## src/rtl/clk_phase_pkg.sv

```systemverilog
// clk_phase_pkg: shared widths and the phase-decode rule for clk_phase_gen.
package clk_phase_pkg;

    // Bits needed to count slots 0 .. 2*num_out-1.
    function automatic int slot_width(input int num_out);
        return $clog2(2 * num_out);
    endfunction

    // Bits needed to count 0 .. lock_periods inclusive.
    function automatic int lock_width(input int lock_periods);
        return $clog2(lock_periods + 1);
    endfunction

    // Output k is high while (slot - k) mod 2*num_out is in the first half of the period.
    function automatic logic phase_high(input int slot, input int k, input int num_out);
        int diff;
        diff = slot - k;
        if (diff < 0) begin
            diff = diff + 2 * num_out;
        end
        return diff < num_out;
    endfunction

endpackage

```

## src/rtl/clk_lock_mon.sv

```systemverilog
// clk_lock_mon: counts consecutive output periods that kept the same divide
// ratio and raises locked once LOCK_PERIODS of them have completed.
module clk_lock_mon
    import clk_phase_pkg::*;
#(
    parameter int CNT_W        = 8,
    parameter int LOCK_PERIODS = 16
) (
    input  logic             clk,
    input  logic             rst,
    input  logic             wrap,
    input  logic [CNT_W-1:0] div_in,
    input  logic [CNT_W-1:0] div_q,
    output logic             locked
);

    localparam int              LOCK_W   = lock_width(LOCK_PERIODS);
    localparam logic [LOCK_W-1:0] LOCK_MAX = LOCK_W'(LOCK_PERIODS);

    logic [LOCK_W-1:0] cnt_q, cnt_d;
    logic              locked_q, locked_d;

    // On each period wrap: a new ratio restarts the count, an unchanged one extends it.
    always_comb begin
        cnt_d    = cnt_q;
        locked_d = locked_q;
        if (wrap) begin
            if (div_in != div_q) begin
                cnt_d    = '0;
                locked_d = 1'b0;
            end else begin
                if (cnt_q != LOCK_MAX) begin
                    cnt_d = cnt_q + LOCK_W'(1);
                end
                locked_d = (cnt_d == LOCK_MAX);
            end
        end
    end

    // Lock counter and flag registers.
    always_ff @(posedge clk) begin
        if (rst) begin
            cnt_q    <= '0;
            locked_q <= 1'b0;
        end else begin
            cnt_q    <= cnt_d;
            locked_q <= locked_d;
        end
    end

    assign locked = locked_q;

endmodule

```

## src/rtl/clk_phase_gen.sv

```systemverilog
// clk_phase_gen: NUM_OUT phase-staggered square clocks with rise/fall enables
// and a lock flag, all derived from CLK_IN1.
// Optional feature: define CLK_STRETCH_EN to let STRETCH hold the current slot;
// without it STRETCH is ignored and the period length is always exact.
module clk_phase_gen
    import clk_phase_pkg::*;
#(
    parameter int NUM_OUT      = 4,
    parameter int CNT_W        = 8,
    parameter int LOCK_PERIODS = 16
) (
    input  logic               CLK_IN1,
    input  logic               RESET,
    input  logic [CNT_W-1:0]   DIV,
    input  logic               STRETCH,
    output logic [NUM_OUT-1:0] CLK_OUT,
    output logic [NUM_OUT-1:0] CLK_EN_RISE,
    output logic [NUM_OUT-1:0] CLK_EN_FALL,
    output logic               LOCKED
);

    localparam int                SLOT_W    = slot_width(NUM_OUT);
    localparam logic [SLOT_W-1:0] SLOT_LAST = SLOT_W'(2 * NUM_OUT - 1);

    logic [SLOT_W-1:0]  slot_q, slot_d;
    logic [CNT_W-1:0]   sub_q, sub_d;
    logic [CNT_W-1:0]   div_q, div_d;
    logic [NUM_OUT-1:0] out_q, out_d;
    logic [NUM_OUT-1:0] rise_q, rise_d;
    logic [NUM_OUT-1:0] fall_q, fall_d;
    logic               locked_q, locked_d;

    logic               hold;
    logic               at_end;
    logic               wrap;
    logic               lock_state;
    logic [NUM_OUT-1:0] phase;

`ifdef CLK_STRETCH_EN
    assign hold = STRETCH;
`else
    logic unused_stretch;
    assign unused_stretch = STRETCH;
    assign hold           = 1'b0;
`endif

    // A slot ends when sub reaches div_q; the period wraps after the last slot.
    assign at_end = (sub_q == div_q);
    assign wrap   = at_end && !hold && (slot_q == SLOT_LAST);

    // Slot/sub counters; DIV is only taken on at a period wrap.
    always_comb begin
        sub_d  = sub_q;
        slot_d = slot_q;
        div_d  = div_q;
        if (at_end) begin
            if (!hold) begin
                sub_d = '0;
                if (slot_q == SLOT_LAST) begin
                    slot_d = '0;
                    div_d  = DIV;
                end else begin
                    slot_d = slot_q + SLOT_W'(1);
                end
            end
        end else begin
            sub_d = sub_q + CNT_W'(1);
        end
    end

    // Decode the current slot into the level every phase output should take.
    always_comb begin
        phase = '0;
        for (int k = 0; k < NUM_OUT; k++) begin
            phase[k] = phase_high(int'(slot_q), k, NUM_OUT);
        end
    end

    // Registered outputs: edges are found against the level currently shown.
    always_comb begin
        out_d    = phase;
        rise_d   = phase & ~out_q;
        fall_d   = ~phase & out_q;
        locked_d = lock_state;
    end

    clk_lock_mon #(
        .CNT_W        (CNT_W),
        .LOCK_PERIODS (LOCK_PERIODS)
    ) u_lock_mon (
        .clk    (CLK_IN1),
        .rst    (RESET),
        .wrap   (wrap),
        .div_in (DIV),
        .div_q  (div_q),
        .locked (lock_state)
    );

    // State and output registers; reset abandons any period in progress.
    always_ff @(posedge CLK_IN1) begin
        if (RESET) begin
            slot_q   <= '0;
            sub_q    <= '0;
            div_q    <= DIV;
            out_q    <= '0;
            rise_q   <= '0;
            fall_q   <= '0;
            locked_q <= 1'b0;
        end else begin
            slot_q   <= slot_d;
            sub_q    <= sub_d;
            div_q    <= div_d;
            out_q    <= out_d;
            rise_q   <= rise_d;
            fall_q   <= fall_d;
            locked_q <= locked_d;
        end
    end

    assign CLK_OUT     = out_q;
    assign CLK_EN_RISE = rise_q;
    assign CLK_EN_FALL = fall_q;
    assign LOCKED      = locked_q;

endmodule

```

## config.mk

```make
export PLATFORM = ihp-sg13g2
export DESIGN_NAME = clk_phase_gen
export DESIGN_NICKNAME = d
export VERILOG_FILES = /design/src/rtl/clk_phase_pkg.sv /design/src/rtl/clk_lock_mon.sv /design/src/rtl/clk_phase_gen.sv
export SDC_FILE = /design/constraint.sdc
export NUM_CORES = 1
export LEC_CHECK = 0
export BUFFER_PORTS_ARGS = -buffer_cell sg13g2_buf_4
export CAP_MARGIN = 20
export CORE_MARGIN = 25
export CORE_UTILIZATION = 57
export DETAILED_ROUTE_END_ITERATION = 8
export GPL_ROUTABILITY_DRIVEN = 0
export PLACE_DENSITY = 0.81
export SLEW_MARGIN = 20
export SYNTH_ARGS = -nofsm -noshare
export SYNTH_HDL_FRONTEND = slang
export SYNTH_SLANG_ARGS = --single-unit
```

## constraint.sdc

```tcl
create_clock -name CLK_IN1 -period 1.28 [get_ports CLK_IN1]
set_input_delay 0 -clock CLK_IN1 [delete_from_list [all_inputs] [get_ports CLK_IN1]]
set_output_delay 0 -clock CLK_IN1 [all_outputs]
set_load 0.1 [all_outputs]
```

==> key figures <==
Cells and area
  – Diode count: 0
  – Non-Filler Instances: 248
  – # fillers: 230
  – Post-Layout Inst Area: 0.00414 sq mm
  – Sequential Area: 0.00187 sq mm
  – Area Overhead vs Synth: 28.1%
  – Footprint of the multi-input gates: 0.00127 sq mm
  – Layout cell share with drive strength beyond 1: 0.185
  – Fin util: 0.775
  – NumNets Final: 259

Die
  – Die height: 125 um
  – Die width: 125 um
  – Ports: 24
  – Initial Util: 0.605
  – Tap cells: 0
  – Row cnt: 19
  – Die Footprint: 0.0157 sq mm
  – Core area: 0.00534 sq mm

Hold path
  – Worst hold path type: input pin to flop
  – Hold EP: u_lock_mon.cnt_q[3]
  – Hold Crit Depth: 4
  – Hold Crit Start: RESET

Worst setup path
  – Crit start category: flop
  – Critical Path RT: 1380 ps
  – Reg2reg start: div_q[2]
  – R2r setup slk: 80 ps
  – Critical path class: flop to flop
  – CP Max Fanout: 8
  – R2r endpoint: sub_q[1]
  – Reg2Reg Depth: 7
  – Worst EP arrival: 1300 ps
  – CP Capture Type: flop

Timing
  – TNS Setup: 0 ps
  – Worst slew margin: 0.907
  – Final min period: 1200 ps
  – Measured slew at the worst slew-check pin: 233 ps
  – Hold Fails Final Rpt: 0
  – Hold slack: 64.7 ps
  – Final setup fails: 0
  – RSZ-0062 raised after global routing: no
  – Final Worst Setup Slack: 82.1 ps
  – Max-fanout violation count: 0
  – Period utilization: 0.936
  – Slew Limit Fails: 0
  – Clock Skews: 2.75 ps
  – Fmax: 835 MHz

CTS
  – CTS Buf Count: 9
  – Root Buffer: buf_4
  – Clock network latency to the later pin of the worst-skew pair: 220 ps
  – Num Clock Sinks: 38
  – Clock buffer depth: 2
  – CTS tree: done
  – Reg clk slew, reported paths: 40 ps
  – Htree depth: 3

Placed design
  – Placed inst area: 0.00381 sq mm
  – I/O Buffers: 22
  – Placed instance count: 224
  – HPWL after DPL: 4020 um
  – DP Worst Slack: 19.7 ps

Synthesis
  – YS warnings: 1
  – Top cells by area, synth: dfrbpq_1, xnor2_1, xor2_1, mux2_1, nor2_1
  – Mean post-synth cell area: 19.9 sq um
  – Post-synthesis sequential area ratio: 0.576
  – Commonest cells post-synth: dfrbpq_1, nor2_1, xnor2_1, xor2_1
  – Register bit count reported by yosys: 38
  – Netlist cell types: 22
  – Post-synth top area cell: dfrbpq_1
  – Post-synth top area share: 0.576
  – Ys flop type: dfrbpq_1
  – Mapped Cells: 162
  – Cell with the most instances after synthesis: dfrbpq_1
  – Synthesized cell area: 0.00323 sq mm

GRT
  – First-pass GRT wire length: 8340 um
  – Largest net degree at the start of global routing: 9
  – GRT Overall Usage: 0.0489
  – Initial antenna violation count: 0
  – Vias in the first global route: 1,321
  – GRT overflow: 0

Power and ir drop
  – Cell Pwr Density: 566 mW/mm^2
  – Pleak: 101 nW
  – Worst vdd ir: 0.00306 V
  – Total power: 2.34 mW

Routing
  – Vias: 1,318
  – Final WL: 5280 um
  – DRC: 0
  – DR pass1 iterations: 5
  – Post-DRT Antenna Nets: 0
  – Vias/cell: 5.31
  – Initial DRC Count: 74
  – DR WL/cell: 21.3 um

Run status
  – Status: finished clean

Flow run
  – Max Cap Viol: 0
## cell type report
type                    instances  share of cell area
clock buffers                   9              0.0316
clock inverters                 2             0.00263
multi-input cells             113               0.307
flip-flops and latches         38               0.453
tie cells                      38              0.0666
repair buffers                 43               0.133
inverters                       5             0.00657
## placed cells by master (no fill, tap or decap), drive strengths merged
cell type    instances
buf                 44
tiehi               38
dfrbpq              38
nor2                19
xor2                15
xnor2               15
nand3                8
nand2                8
mux2                 8
nand4                8
dlygate4sd3          8
inv                  7
nor3                 7
a21oi                6
and2                 4
o21ai                4
nor2b                4
nand2b               3
nor4                 2
and4                 1
or4                  1
## kinds of logic after synthesis
kind of cell	count (synthesis)	share of synthesized area
AOI/OAI and AO/OA	10	0.0281
xor gates and xnor gates	30	0.135
buffers and inverters	10	0.0298
DFF	38	0.576
muxes	8	0.0449
other	1	0.00225
and+or+nand+nor	65	0.184
## critical path, cell delays in order (launching register included)
cell and delay (ps):
dfrbpq_2 210, xor2_1 110, nor4_2 190, buf_2 130, buf_1 90, nand2_1 100
nand2b_1 170, nor2_1 80
## flip-flops by register name (all words and copies together) (netlist names)
name               flops
CLK_OUT                4
CLK_EN_FALL            4
slot_q                 3
LOCKED                 1
sub_q                  8
u_lock_mon.cnt_q       5
div_q                  8
CLK_EN_RISE            4
u_lock_mon.locked      1
## where the power goes
part	switching (mW)	internal, mW
clock network	0.250	0.262
logic	0.0780	0.0825
registers	0.0268	1.64
## layer usage
metal	global-route usage	vias up	wire length (um)
Metal1	-	710	-
Metal2	0.135	554	3030
Metal3	0.0679	54	2050
Metal4	0.000887	0	202
Metal5	0	-	0
## worst max-delay path by stage
stage                     startpoint                  end  slack (ps)  cells after the start
after global placement      div_q[6]             div_q[7]          90                      5
after floorplan             div_q[2]             div_q[0]         150                      6
after detailed placement    div_q[2]  u_lock_mon.cnt_q[3]          20                      7
after global routing        div_q[2]  u_lock_mon.cnt_q[2]           1                      7
after CTS                   div_q[6]  u_lock_mon.cnt_q[2]          20                      7
final                       div_q[2]             sub_q[1]          80                      7
## timing repair
action	in CTS	in global routing
endpoints found under the hold margin	8	0
setup buffers	0	5
endpoints found under the setup margin	1	14
pin swaps	0	3
resized for setup	1	11
hold buffers	8	0
Note: power is estimated with default switching activity, not from simulation.
